[src/rtl/fb_cmd_pkg.sv]
// Shared types for the frame-buffer command sequencer: opcodes, FSM states,
// the queued 3-byte command record and small field-extraction helpers.
package fb_cmd_pkg;

  typedef enum logic [3:0] {
    OP_NOP         = 4'h0,
    OP_WRITE       = 4'h1,
    OP_FILL        = 4'h2,
    OP_SET_SCORE   = 4'h3,
    OP_SET_STATE   = 4'h4,
    OP_CLEAR_FLAGS = 4'hF
  } opcode_e;

  typedef enum logic [1:0] {
    ST_IDLE,
    ST_WRITE,
    ST_FILL
  } state_e;

  typedef struct packed {
    logic [7:0] command;
    logic [7:0] databyte1;
    logic [7:0] databyte2;
  } cmd_t;

  localparam int ADDR_W = 10;

  function automatic logic [3:0] cmd_opcode(input cmd_t c);
    return c.command[7:4];
  endfunction

  // Ten-bit operand {ah, databyte1}, shared by WRITE addresses and SET_SCORE.
  function automatic logic [ADDR_W-1:0] cmd_addr(input cmd_t c);
    return {c.command[1:0], c.databyte1};
  endfunction

endpackage

[src/rtl/fb_cmd_ctrl_cmd_fifo.sv]
// Small synchronous command FIFO; a push while full is accepted when a pop
// happens on the same edge, otherwise it is ignored (the caller flags it).
module cmd_fifo
  import fb_cmd_pkg::*;
#(
  parameter int CMD_DEPTH = 4
) (
  input  logic clk,
  input  logic rst_n,
  input  logic push_i,
  input  logic pop_i,
  input  cmd_t wdata_i,
  output cmd_t rdata_o,
  output logic full_o,
  output logic empty_o
);

  localparam int AW = $clog2(CMD_DEPTH);
  localparam logic [AW:0] FULL_CNT = (AW+1)'(CMD_DEPTH);

  cmd_t          mem_q [CMD_DEPTH];
  logic [AW-1:0] wr_ptr_q, rd_ptr_q;
  logic [AW:0]   count_q, count_d;
  logic          do_push, do_pop;

  assign full_o  = (count_q == FULL_CNT);
  assign empty_o = (count_q == '0);
  assign do_pop  = pop_i & ~empty_o;
  assign do_push = push_i & (~full_o | do_pop);
  assign rdata_o = mem_q[rd_ptr_q];

  always_comb begin
    // NOTE: default assignment first so every path drives count_d and no latch is inferred.
    count_d = count_q;
    if (do_push && !do_pop) begin
      count_d = count_q + (AW+1)'(1);
    end else if (do_pop && !do_push) begin
      count_d = count_q - (AW+1)'(1);
    end
  end

  always_ff @(posedge clk or negedge rst_n) begin
    if (!rst_n) begin
      wr_ptr_q <= '0;
      rd_ptr_q <= '0;
      count_q  <= '0;
    end else begin
      if (do_push) wr_ptr_q <= wr_ptr_q + AW'(1);
      if (do_pop)  rd_ptr_q <= rd_ptr_q + AW'(1);
      count_q <= count_d;
    end
  end

  // NOTE: storage is deliberately not reset; the reset pointers/count make stale entries unreachable.
  always_ff @(posedge clk) begin
    if (do_push) mem_q[wr_ptr_q] <= wdata_i;
  end

endmodule

[src/rtl/fb_cmd_ctrl.sv]
// Command sequencer: catches the end of each SPI transaction, queues the
// command and executes it against the frame RAM write port and VGA registers.
module fb_cmd_ctrl
  import fb_cmd_pkg::*;
#(
  parameter int DEPTH       = 1024,
  parameter int CMD_DEPTH   = 4,
  parameter bit GATE_VBLANK = 1'b0
) (
  input  logic       clk,
  input  logic       resetB,
  input  logic       cs,
  input  logic [7:0] command,
  input  logic [7:0] databyte1,
  input  logic [7:0] databyte2,
  input  logic       vblank,
  output logic       we,
  output logic [9:0] waddr,
  output logic [7:0] wdata,
  output logic [9:0] score,
  output logic [2:0] game_state,
  output logic       busy,
  output logic       overflow,
  output logic       bad_cmd
);

  localparam logic [ADDR_W-1:0] LAST_ADDR = ADDR_W'(DEPTH - 1);

  logic cs_meta_q, cs_sync_q, cs_hist_q, cs_rise;

  // Synchronizer resets to the idle-high level so reset release never fakes a rising edge.
  always_ff @(posedge clk or negedge resetB) begin
    if (!resetB) begin
      cs_meta_q <= 1'b1;
      cs_sync_q <= 1'b1;
      cs_hist_q <= 1'b1;
    end else begin
      // NOTE: non-blocking assignments so each flop samples the previous stage's old value.
      cs_meta_q <= cs;
      cs_sync_q <= cs_meta_q;
      cs_hist_q <= cs_sync_q;
    end
  end

  assign cs_rise = cs_sync_q & ~cs_hist_q;

  cmd_t push_cmd, head_cmd, cur_q;
  logic fifo_pop, fifo_full, fifo_empty, fifo_drop;

  assign push_cmd  = '{command: command, databyte1: databyte1, databyte2: databyte2};
  assign fifo_drop = cs_rise & fifo_full & ~fifo_pop;

  cmd_fifo #(
    .CMD_DEPTH (CMD_DEPTH)
  ) u_cmd_fifo (
    .clk     (clk),
    .rst_n   (resetB),
    .push_i  (cs_rise),
    .pop_i   (fifo_pop),
    .wdata_i (push_cmd),
    .rdata_o (head_cmd),
    .full_o  (fifo_full),
    .empty_o (fifo_empty)
  );

  state_e            state_q;
  logic [ADDR_W-1:0] fill_addr_q;
  logic              write_ok;
  logic              we_q, busy_q, overflow_q, bad_cmd_q;
  logic [ADDR_W-1:0] waddr_q, score_q;
  logic [7:0]        wdata_q;
  logic [2:0]        game_state_q;

  assign write_ok = ~GATE_VBLANK | vblank;
  assign fifo_pop = (state_q == ST_IDLE) & ~fifo_empty;

  always_ff @(posedge clk or negedge resetB) begin
    if (!resetB) begin
      state_q      <= ST_IDLE;
      cur_q        <= '0;
      fill_addr_q  <= '0;
      we_q         <= 1'b0;
      waddr_q      <= '0;
      wdata_q      <= '0;
      score_q      <= '0;
      game_state_q <= '0;
      busy_q       <= 1'b0;
      overflow_q   <= 1'b0;
      bad_cmd_q    <= 1'b0;
    end else begin
      we_q   <= 1'b0;
      busy_q <= ~fifo_empty | (state_q != ST_IDLE);
      if (fifo_drop) overflow_q <= 1'b1;

      case (state_q)
        ST_IDLE: begin
          if (fifo_pop) begin
            cur_q <= head_cmd;
            case (cmd_opcode(head_cmd))
              OP_NOP: ;
              OP_WRITE: state_q <= ST_WRITE;
              OP_FILL: begin
                state_q     <= ST_FILL;
                fill_addr_q <= '0;
              end
              OP_SET_SCORE: score_q      <= cmd_addr(head_cmd);
              OP_SET_STATE: game_state_q <= head_cmd.databyte2[2:0];
              OP_CLEAR_FLAGS: begin
                overflow_q <= 1'b0;
                bad_cmd_q  <= 1'b0;
              end
              default: bad_cmd_q <= 1'b1;
            endcase
          end
        end

        ST_WRITE: begin
          if (write_ok) begin
            we_q    <= 1'b1;
            waddr_q <= cmd_addr(cur_q);
            wdata_q <= cur_q.databyte2;
            state_q <= ST_IDLE;
          end
        end

        ST_FILL: begin
          // A blocked cycle simply holds fill_addr, so the sweep resumes where it stopped.
          if (write_ok) begin
            we_q        <= 1'b1;
            waddr_q     <= fill_addr_q;
            wdata_q     <= cur_q.databyte2;
            fill_addr_q <= fill_addr_q + ADDR_W'(1);
            if (fill_addr_q == LAST_ADDR) state_q <= ST_IDLE;
          end
        end

        default: state_q <= ST_IDLE;
      endcase
    end
  end

  assign we         = we_q;
  assign waddr      = waddr_q;
  assign wdata      = wdata_q;
  assign score      = score_q;
  assign game_state = game_state_q;
  assign busy       = busy_q;
  assign overflow   = overflow_q;
  assign bad_cmd    = bad_cmd_q;

endmodule

[config.mk]
export PLATFORM = asap7
export DESIGN_NAME = fb_cmd_ctrl
export DESIGN_NICKNAME = d
export VERILOG_FILES = /design/src/rtl/fb_cmd_pkg.sv /design/src/rtl/fb_cmd_ctrl_cmd_fifo.sv /design/src/rtl/fb_cmd_ctrl.sv
export SDC_FILE = /design/constraint.sdc
export NUM_CORES = 1
export LEC_CHECK = 0
export CAP_MARGIN = 20
export CORE_MARGIN = 1
export CORE_UTILIZATION = 60
export CORNER = BC
export DETAILED_ROUTE_END_ITERATION = 7
export DONT_BUFFER_PORTS = 1
export PLACE_DENSITY = 0.78
export SYNTH_ARGS = -nofsm -noshare
export SYNTH_HDL_FRONTEND = slang
export SYNTH_SLANG_ARGS = --single-unit
[constraint.sdc]
# times in ps, capacitances in fF
create_clock -name clk -period 645 [get_ports clk]
set_input_delay 129 -clock clk [delete_from_list [all_inputs] [get_ports clk]]
set_output_delay 129 -clock clk [all_outputs]
set_load 1 [all_outputs]
## Yosys cells after proc, flatten, opt, wreduce, memory -nomap -nowiden

Memory sizes are Yosys's and may differ from the RTL's.
Cells that the tools add are included.
Widths: inputs -> output; s select.

- $lt $le $gt $ge: 0
- Muxes and demuxes: 18
- $mul: 0
- Div/mod/pow operators: 0
- Bitwise logic cells: 13
- Equality and inequality tests: 13
- Add/subtract/negate cells: 5
- Reduce and logical (&&, ||, !) cells: 19
- Shifts and indexed selects: 0

Operators by type and width:

| operator | count |
|---|---|
| $pmux 10 s2 | 2 |
| $mux 10 | 2 |
| $reduce_and 3->1 | 5 |
| $add 10x1->10 const B | 1 |
| $eq 10x10->1 const B | 1 |
| $eq 4x2->1 const B | 2 |
| $pmux 2 s2 | 2 |
| $reduce_bool 2->1 | 4 |
| $mux 1 | 7 |
| $and 1x1->1 | 6 |
| $mux 3 | 2 |
| $not 1->1 | 5 |
| $reduce_or 5->1 | 1 |
| $add 2x1->2 const B | 2 |
| $eq 4x1->1 const B | 1 |
| $eq 4x3->1 const B | 1 |
| $eq 4x4->1 const B | 1 |
| $logic_not 4->1 | 1 |
| $mux 2 | 2 |
| $ne 2x2->1 const B | 2 |
| $add 3x1->3 const B | 1 |
| $eq 3x3->1 const B | 1 |
| $logic_not 3->1 | 1 |
| $ne 3x1->1 const B | 1 |
| other kinds (11) | 14 |

- Logic and storage cells: 88
- RAM bits: 96
- Output and inout bits: 35
- Input port bits: 28
- Latch bits: 0
- Register bits after elaboration: 75
- Memories: 1
- Memory bits (read-only): 0

Memories:

| memory | depth | bits a word | rd ports | clocked after memory_dff | write ports | RTL line | text |
|---|---|---|---|---|---|---|---|
| u_cmd_fifo.mem_q | 4 | 24 | 1 | 0 | 1 | fb_cmd_ctrl_cmd_fifo.sv:21 | `cmd_t mem_q [CMD_DEPTH];` |

## Logic depth before layout (Yosys ltp)

Gate-level depths: netlist of run 1.

- Depth after elaboration: 10
- Mapped depth: 9

## Cells and area by module

From an unflattened synthesis of run 1, not the netlist that was laid out.

- Cell total of the unflattened synthesis: 831
- Area, all modules: 114.380 µm²

By module, submodules not included:

| module | area an instance (µm²) | cells an instance | instances |
|---|---|---|---|
| cmd_fifo | 70.188 | 546 | 1 |
| fb_cmd_ctrl | 44.192 | 285 | 1 |

## Least setup slack after synthesis of run 1

Ideal clock, no wire load.

- Kind: register to register
- Start point: register u_cmd_fifo.rd_ptr_q[1]
- End point: register fill_addr_q[5]
- Cell stages (with the launch flop): 9
- Required time: 630.2 ps
- Data arrival time: 199.8 ps
- Setup slack: 430.5 ps
- Clock period less this slack: 214.5 ps
- Library setup time: 14.8 ps
- Cells stage by stage: DFFASRHQNx1 BUFx12f INVx5 AOI211x1 OR4x1 OA31x2 BUFx6f OAI21x1 AND3x2

- Longest elaborated chain between the ends: 4

RTL lines:

| element | RTL line | text |
|---|---|---|
| from (decl) | fb_cmd_ctrl_cmd_fifo.sv:22 | `logic [AW-1:0] wr_ptr_q, rd_ptr_q;` |
| from (signal assigned) | fb_cmd_ctrl_cmd_fifo.sv:49 | `if (do_pop) rd_ptr_q <= rd_ptr_q + AW'(1);` |
| $mem_v2 4x24 | -- |  |
| $eq 4x2->1 | fb_cmd_ctrl.sv:99 | `case (cmd_opcode(head_cmd))` |
| $ne 2x1->1 (no line) | -- |  |
| $reduce_and 3->1 (no line) | -- |  |
| to (signal assigned) | fb_cmd_ctrl.sv:132 | `fill_addr_q <= fill_addr_q + ADDR_W'(1);` |
| to (decl) | fb_cmd_ctrl.sv:67 | `logic [ADDR_W-1:0] fill_addr_q;` |

Every way passes these cells.
A chain may end at the register's enable or synchronous reset.

## Worst setup path after layout of run 1

- Start point: register state_q[1]
- End point: register score_q[7], in the netlist score[7]

- Longest elaborated chain between the ends: 3

RTL lines:

| element | RTL line | text |
|---|---|---|
| from (decl) | fb_cmd_ctrl.sv:66 | `state_e state_q;` |
| from (signal assigned) | fb_cmd_ctrl.sv:79 | `state_q <= ST_IDLE;` |
| from (signal assigned) | fb_cmd_ctrl.sv:101 | `OP_WRITE: state_q <= ST_WRITE;` |
| from (signal assigned) | fb_cmd_ctrl.sv:103 | `state_q <= ST_FILL;` |
| $logic_not 2->1 * | fb_cmd_ctrl.sv:75, fb_cmd_ctrl.sv:95 |  |
| $and 1x1->1 | fb_cmd_ctrl.sv:75 | `assign fifo_pop = (state_q == ST_IDLE) & ~fifo_empty;` |
| $reduce_and 3->1 (no line) * | -- |  |
| to (signal assigned) | fb_cmd_ctrl.sv:106 | `OP_SET_SCORE: score_q <= cmd_addr(head_cmd);` |
| to (decl) | fb_cmd_ctrl.sv:70 | `logic [ADDR_W-1:0] waddr_q, score_q;` |

Every way passes the cells marked *; elsewhere a longest branch is shown, timed or not.

==> results.yml, run 1 <==
worst_setup_path:
  critPathKind: "flop to flop"
  cp_max_fo: 33
  end_kind: "flop"
  cp.required_ps: 691
  cp-start-kind: "flop"
  arrival_ps: 443
floorplan:
  start_util: 0.608
  die-area_sq_um: 244
  rows: 50
  die_y_um: 15.6
  design.core.area_sq_um: 183
  die_x_um: 15.6
  ios: 63
clock_network:
  cts_buffers: 17
  cts_resized: 0
  clkTransAtPathRegs_ps: 12
  cts_tree: "built"
  postCtsHoldBufs: 0
  cts-root-buf: "BUFx4"
  clockBufferDepth: 2
  cts.sinks: 163
  worstSkewPairLatency_ps: 62
  cts_setup_buffers: 0
  cts_htree_levels: 4
pwr:
  leakage_uw: 0.0635
  comb_power_share: 0.435
  peakVddDrop_mv: 4.65
  clkPwrFrac: 0.168
  p_per_area_nw_per_um2: 18400
  swShare: 0.348
  p_seq_frac: 0.396
  switchingPower_uw: 757
  internal_power_uw: 1420
timing:
  achievable-frequency_mhz: 2520
  finalHoldWorstSlack_ps: 33.6
  finalSetupViolations: 0
  worst_slew_pin_slew_ps: 193
  rsz0062_at_grt: "false"
  fin_crit_sh: 0.615
  setup_tns_ps: 0
  maxSlewHeadroom: 0.396
  hold_viol_final: 0
  slew_violations: 0
  period_minus_slack_ps: 397
  finClkSkew_ps: 4.06
drt:
  wire_per_inst_um: 1.92
  num_vias: 6600
  drc: 0
  drt_iter0_drc: 172
  drtAntennaViolNets: 0
  dr.pass1.iters: 4
  routed_wl_um: 1810
  vias_per_cell: 7.01
logic_synthesis:
  ys_ff_latch: 163
  seq_area_frac_synth: 0.486
  synth_area_sq_um: 111
  yosysMostFrequentCell: "AO21x1"
  netlist_instances: 786
  synthDominantCellAreaShare: 0.256
  synth_cell_types: 39
  synth_top_area_cell: "DFFASRHQNx1"
  synth-async-reset-ratio: 0.460
  synth.avg_cell_area_sq_um: 0.142
  synthTopCellsByCount: "130 x AO21x1, 105 x NOR2x1, 88 x DFFHQNx1"
  synth.area.top_cells: "DFFASRHQNx1 26%, DFFHQNx1 23%, AO21x1 10%"
  synth_ff_type: "DFFHQNx1"
  ys_warn_count: 1
run_status:
  outcome: "complete, no violations"
placement:
  dpl.cell_count: 912
  gp_congestion: 0.542
  io_buffers: 0
  hpwlAfterDp_um: 1220
hold_path:
  hold_path.class: "flop to flop"
cells_and_area:
  layout.cells.non_filler: 942
  nets: 859
  drive_gt1_frac: 0.223
  final_core_util: 0.647
  insertedDiodeCount: 0
  syn_to_final_growth_pct: 6.45
run:
  drv_cap: 0
global_route:
  grt_pass1_vias: 6082
  grt_pass1_wl_um: 2960
  grt_overflow: 0
  grt_max_degree: 76
  track_usage: 0.0930
[worst paths after layout]
path,start,end,depth (start not counted),slack (ps)
worst max register to register,state_q[1],score[7],5,248
max in group asynchronous,resetB,cs_meta_q,0,550
worst min-delay path,cs_sync_q,cs_hist_q,1,34
worst max-delay path,state_q[1],score[7],5,248
min in group asynchronous,resetB,busy,0,50
worst min register to register,cs_sync_q,cs_hist_q,1,34
[kinds of logic (layout without fill, tap and decap cells)]
kind of cell           after synthesis  in the layout  share of synthesized area
AND/OR/NAND/NOR                    260            260                      0.210
AO/OA/AOI/OAI                      246            246                      0.229
flip-flops                         163            163                      0.486
buffers and inverters              112             94                     0.0679
XOR/XNOR                             4              4                    0.00577
other                                1             75                   0.000393
[metal layers]
layer / wire [um] / GRT usage / vias up
M7: 0 / 0 / -
M6: 0 / 0 / 0
M5: 48 / 0.0276 / 0
M4: 164 / 0.0282 / 60
M3: 901 / 0.187 / 311
M2: 699 / 0.213 / 3618
M1: - / - / 2611
[sequential cells by signal, summed over array words and instances (netlist names), 2 cells and up]
| register | cells |
|---|---|
| fill_addr_q | 10 |
| u_cmd_fifo.mem_q | 88 |
| cur_q | 18 |
| state_q | 2 |
| score | 10 |
| game_state | 3 |
| u_cmd_fifo.count_q | 3 |
| u_cmd_fifo.rd_ptr_q | 2 |
| u_cmd_fifo.wr_ptr_q | 2 |
| waddr | 10 |
| wdata | 8 |
[area by class of cell]
class	instances	area [sq um]
Clock buffer	24	4.97
Inverter	59	2.67
Clock inverter	6	0.496
Tap cell	100	2.92
Tie cell	75	3.28
Multi-Input combinational cell	510	49.5
Timing Repair Buffer	5	0.437
Fill cell	939	64.6
Sequential cell	163	54.1
[stage by stage]
step | instance area, sq um | setup slack [ps] | power, uW
2_1_floorplan | 114 | 430 | 1770
5_1_grt | 118 | 237 | 2240
4_1_cts | 118 | 253 | 2180
3_5_place_dp | 113 | 257 | 1820
3_3_place_gp | 113 | 261 | 1800
6_report | 118 | 248 | 2170
[worst max-delay path, stage by stage, from the launching register on]
cell and delay, ps:
DFFASRHQNx1 116, NAND2x1 51, NOR2x1 85, AND4x1 74
NAND2x1 26, OA21x2 19
[cells in the final DEF (no fill, tap or decap), drive strengths merged, types with 29 or more instances in the layout]
master	n
AND2	47
AO21	130
BUF	29
DFFASRHQN	75
DFFHQN	88
INV	65
NAND2	54
NOR2	105
OA21	41
TIEHI	75
[power groups by stage]
stage / combinational (uW) / sequential [uW] / clock [uW]
2_1_floorplan: 941 / 826 / 0
3_3_place_gp: 931 / 868 / 0
3_5_place_dp: 944 / 872 / 0
4_1_cts: 947 / 862 / 368
5_1_grt: 991 / 873 / 379
6_report: 946 / 861 / 365
No activity file was read; power rests on OpenSTA's default activity.
==> inputs of run 2 (changes only) <==
--- a/config.mk
+++ b/config.mk
@@ -7,7 +7,7 @@
 export LEC_CHECK = 0
 export CAP_MARGIN = 20
 export CORE_MARGIN = 1
-export CORE_UTILIZATION = 60
+export CORE_UTILIZATION = 57
 export CORNER = BC
 export DETAILED_ROUTE_END_ITERATION = 7
 export DONT_BUFFER_PORTS = 1
==> constraint.sdc (replaced) <==
# times in ps, capacitances in fF
create_clock -name clk -period 340 [get_ports clk]
set_input_delay 68 -clock clk [delete_from_list [all_inputs] [get_ports clk]]
set_output_delay 68 -clock clk [all_outputs]
set_load 1 [all_outputs]
==> run 2 against run 1 <==
Net effect: core utilization fell by 1.8 points; via count rose by 2.8%; fmax rose by 31%; count of clock-buffer cells in the layout rose by 1; routed wire length rose by 2.5%; global-route usage fell by 0.34 points; critical path type unchanged.
==> results.yml, run 2 (synthesized netlist as in run 1, its figures left out) <==
run_status:
  outcome: "complete, no violations"
clock_network:
  postCtsHoldBufs: 2
  worstSkewPairLatency_ps: 63
  clockBufferDepth: 2
  cts_tree: "built"
  cts_buffers: 17
  clkTransAtPathRegs_ps: 14
  cts_htree_levels: 4
  cts-root-buf: "BUFx4"
  cts.sinks: 163
  cts_setup_buffers: 0
  cts_resized: 0
placement:
  gp_congestion: 0.559
  dpl-instance-area_sq_um: 114
  hpwlAfterDp_um: 1280
  dpl.cell_count: 924
  io_buffers: 0
cells_and_area:
  mostFrequentLayoutCell: "AO21x1"
  nets: 872
  largest_reg_flops: 88
  final_core_util: 0.629
  drive_gt1_frac: 0.237
  final_cell_mix: "130 x AO21x1, 105 x NOR2x1, 88 x DFFHQNx1, 75 x DFFASRHQNx1, 75 x TIEHIx1"
  fin_area_sq_um: 121
  regMostFlops: "u_cmd_fifo.mem_q"
  syn_to_final_growth_pct: 8.43
  layout.cells.non_filler: 959
  reg_top3: "u_cmd_fifo.mem_q (88), cur_q (18)"
  insertedDiodeCount: 0
floorplan:
  design.core.area_sq_um: 192
  start_util: 0.580
  die-area_sq_um: 255
  ios: 63
  die_x_um: 16.0
  rows: 51
  die_y_um: 16.0
pwr:
  swShare: 0.351
  clkPwrFrac: 0.174
  comb_power_share: 0.444
  peakVddDrop_mv: 9.14
  p_seq_frac: 0.382
  leakage_uw: 0.0654
  internal_power_uw: 2710
  switchingPower_uw: 1470
  p_per_area_nw_per_um2: 34700
hold_path:
  hold_path.class: "input port to flop"
drt:
  routed_wl_um: 1860
  vias_per_cell: 7.08
  num_vias: 6785
  drtAntennaViolNets: 0
  wire_per_inst_um: 1.94
  drt_iter0_drc: 151
  dr.pass1.iters: 4
  drc: 0
timing:
  setup_tns_ps: 0
  period_minus_slack_ps: 304
  rsz0062_at_grt: "false"
  finClkSkew_ps: 5.07
  worst_slew_pin_slew_ps: 132
  achievable-frequency_mhz: 3290
  finalSetupViolations: 0
  slew_violations: 0
  hold_viol_final: 0
  maxSlewHeadroom: 0.589
  fin_crit_sh: 0.893
global_route:
  track_usage: 0.0895
  grt_max_degree: 76
  grt_overflow: 0
  grt_pass1_wl_um: 3020
  grt_pass1_vias: 6169
worst_setup_path:
  cp_max_fo: 37
  cp.required_ps: 387
  cp-start-kind: "flop"
  end_kind: "flop"
  arrival_ps: 351
  critPathKind: "flop to flop"
run:
  drv_cap: 0
## run 2: cell types whose count changed in the layout (fill, tap and decap cells not counted), moves of 2 or more
cell,previous run,this run
BUFx6f,0,3
INVx3,5,2
BUFx3,5,12
BUFx12,2,0
INVx6,0,2
BUFx4f,0,2
## run 2: power by group through the flow
stage / Sequential, uW / Clock, uW / Combinational (uW)
global route: 1620 / 754 / 1950
floorplan: 1570 / 0 / 1790
detailed placement: 1620 / 0 / 1840
global placement: 1610 / 0 / 1820
finish: 1600 / 728 / 1850
CTS: 1600 / 734 / 1850
## run 2: through the flow
stage	setup WS (ps)	power [uW]	hold WS (ps)
2_1_floorplan	125	3350	30.8
6_report	36.4	4180	4.92
4_1_cts	41.8	4190	2.31
3_3_place_gp	46.5	3430	31.3
3_5_place_dp	44.8	3460	31.5
5_1_grt	31.1	4320	1.39
## run 2: final timing paths
kind | start | slack, ps | to | cells after the start
min in group asynchronous | resetB | 31 | waddr[4] | 1
setup reg to reg | u_cmd_fifo.rd_ptr_q[1] | 36 | score[4] | 6
max in group asynchronous | resetB | 234 | game_state[2] | 2
setup / recovery | u_cmd_fifo.rd_ptr_q[1] | 36 | score[4] | 6
hold / removal | cs | 5 | cs_meta_q | 1
hold reg to reg | cs_meta_q | 32 | cs_sync_q | 1
## run 2: critical path, cell delays in order, from the launching register on
cell and delay, ps:
DFFASRHQNx1 85, INVx5 46, AO211x2 38, AND4x1 27, AND4x1 24, BUFx3 27
OA21x2 23
## run 2: final cells by class
type	count	area [sq um]
flip-flops and latches	163	54.1
repair buffers	18	1.95
well taps	102	2.97
fillers	894	71.2
clock buffers	25	5.21
inverters	59	2.67
clock inverters	7	0.889
multi-input cells	510	49.5
tie cells	75	3.28
## run 2: routing by layer
| metal | track usage | wire length (um) |
|---|---|---|
| M7 | 0 | 0 |
| M6 | 0 | 0 |
| M5 | 0.0270 | 57 |
| M4 | 0.0292 | 212 |
| M3 | 0.173 | 897 |
| M2 | 0.211 | 691 |
==> inputs of run 3 (changes only) <==
==> constraint.sdc (replaced) <==
# times in ps, capacitances in fF
create_clock -name clk -period 340 [get_ports clk]
set_input_delay 68 -clock clk [delete_from_list [all_inputs] [get_ports clk]]
set_output_delay 68 -clock clk [all_outputs]
set_load 5 [all_outputs]
==> run 3 against run 2 <==
Net effect: routed wire length shrank 1.3%; die area is the same; fmax grew 7.7%; sequential power is essentially flat.
==> results.yml, run 3 (synthesized netlist as in run 1, its figures left out) <==
run_status:
  outcome: "complete, no violations"
cells_and_area:
  final_core_util: 0.630
  final_cell_mix: "130 x AO21x1, 105 x NOR2x1, 88 x DFFHQNx1, 75 x DFFASRHQNx1, 75 x TIEHIx1"
  mostFrequentLayoutCell: "AO21x1"
  drive_gt1_frac: 0.248
  nets: 885
  regMostFlops: "u_cmd_fifo.mem_q"
  insertedDiodeCount: 0
  syn_to_final_growth_pct: 8.61
  largest_reg_flops: 88
  reg_top3: "u_cmd_fifo.mem_q (88), cur_q (18)"
floorplan:
  die_y_um: 16.0
  start_util: 0.580
  ios: 63
  die-area_sq_um: 255
  design.core.area_sq_um: 192
  rows: 51
  die_x_um: 16.0
worst_setup_path:
  arrival_ps: 329
  cp.required_ps: 387
  cp-start-kind: "flop"
  critPathKind: "flop to flop"
  reg2regPathDepth: 6
  cp_max_fo: 37
  reg2reg_slack_ps: 58
  end_kind: "flop"
global_route:
  grt_util_m2: 0.208
  grt_max_degree: 76
  grt_use_m3: 0.163
  grt_pass1_wl_um: 2930
  grt_overflow: 0
  busiest_layer: "M2"
  track_usage: 0.0872
  grt_util_m4: 0.0293
  grt_pass1_vias: 6035
clock_network:
  cts_htree_levels: 4
  clockBufferDepth: 2
  cts.sinks: 163
  cts_buffers: 17
  cts-root-buf: "BUFx4"
  clkTransAtPathRegs_ps: 14
  cts_resized: 0
  cts_tree: "built"
  worstSkewPairLatency_ps: 64
pwr:
  p_seq_frac: 0.378
  comb_power_share: 0.468
  fin_total_pwr_uw: 4220
  switchingPower_uw: 1580
  p_per_area_nw_per_um2: 34900
  internal_power_uw: 2630
  leakage_uw: 0.0651
  peakVddDrop_mv: 8.35
  clkPwrFrac: 0.154
  swShare: 0.375
placement:
  io_buffers: 0
  pre_cts_ws_ps: 67.6
  hpwlAfterDp_um: 1260
  gp_congestion: 0.555
timing:
  slew_violations: 0
  hold_viol_final: 0
  finalHoldWorstSlack_ps: 5.16
  worst_slack_ps: 58.1
  rsz0062_at_grt: "false"
  fin_crit_sh: 0.829
  worst_slew_pin_slew_ps: 116
  setup_tns_ps: 0
  finClkSkew_ps: 5.67
  achievable-frequency_mhz: 3550
  period_minus_slack_ps: 282
  finalSetupViolations: 0
  maxSlewHeadroom: 0.638
drt:
  drc: 0
  drtAntennaViolNets: 0
  routed_wl_um: 1830
  dr.pass1.iters: 4
  num_vias: 6671
  wire_per_inst_um: 1.89
  drt_iter0_drc: 141
  vias_per_cell: 6.86
run:
  drv_cap: 0
hold_path:
  hold_depth: 1
  hold_path.class: "input port to flop"
[run 3: worst paths after layout]
| check | from | endpoint |
|---|---|---|
| hold / removal | command[0] | u_cmd_fifo.mem_q[1][16] |
| min in group asynchronous | resetB | waddr[3] |
| max in group asynchronous | resetB | game_state[2] |
| setup / recovery | u_cmd_fifo.rd_ptr_q[1] | score[9] |
| setup reg to reg | u_cmd_fifo.rd_ptr_q[1] | score[9] |
| hold reg to reg | cs_meta_q | cs_sync_q |
[run 3: stage by stage]
stage                     instances  instance area (sq um)
after floorplan                 860                    114
after global placement          923                    114
after detailed placement        923                    114
after CTS                       957                    119
after global routing            972                    121
final                           972                    121
[run 3: area by class of cell]
cell class | instances | area [sq um]
multi-input cells | 510 | 49.5
well taps | 102 | 2.97
clock buffers | 23 | 4.30
repair buffers | 31 | 2.89
inverters | 59 | 2.67
clock inverters | 9 | 1.06
fillers | 924 | 71.0
tie cells | 75 | 3.28
flip-flops and latches | 163 | 54.1
[run 3: layer usage]
layer  routed length (um)  share of wire
M7                      0              0
M6                      0              0
M5                     58          0.032
M4                    202           0.11
M3                    859           0.47
M2                    712           0.39
[run 3: power by group through the flow]
stage               clock (uW)  sequential [uW]  combinational, uW
global route               677             1610               2060
detailed placement           0             1610               1960
finish                     650             1590               1970
CTS                        656             1600               1970
global placement             0             1610               1930
floorplan                    0             1570               1900
[run 3: what timing repair did]
action | in CTS | in global routing
setup buffers | 0 | 0
hold endpoints to repair | 76 | 35
hold buffers | 2 | 14
[run 3: critical path, cell delays in order, from the launching register on]
cell and delay, ps:
DFFASRHQNx1 70, INVx5 40, AO211x2 38, AND4x1 27, AND4x1 25, BUFx3 29, OA21x2 22
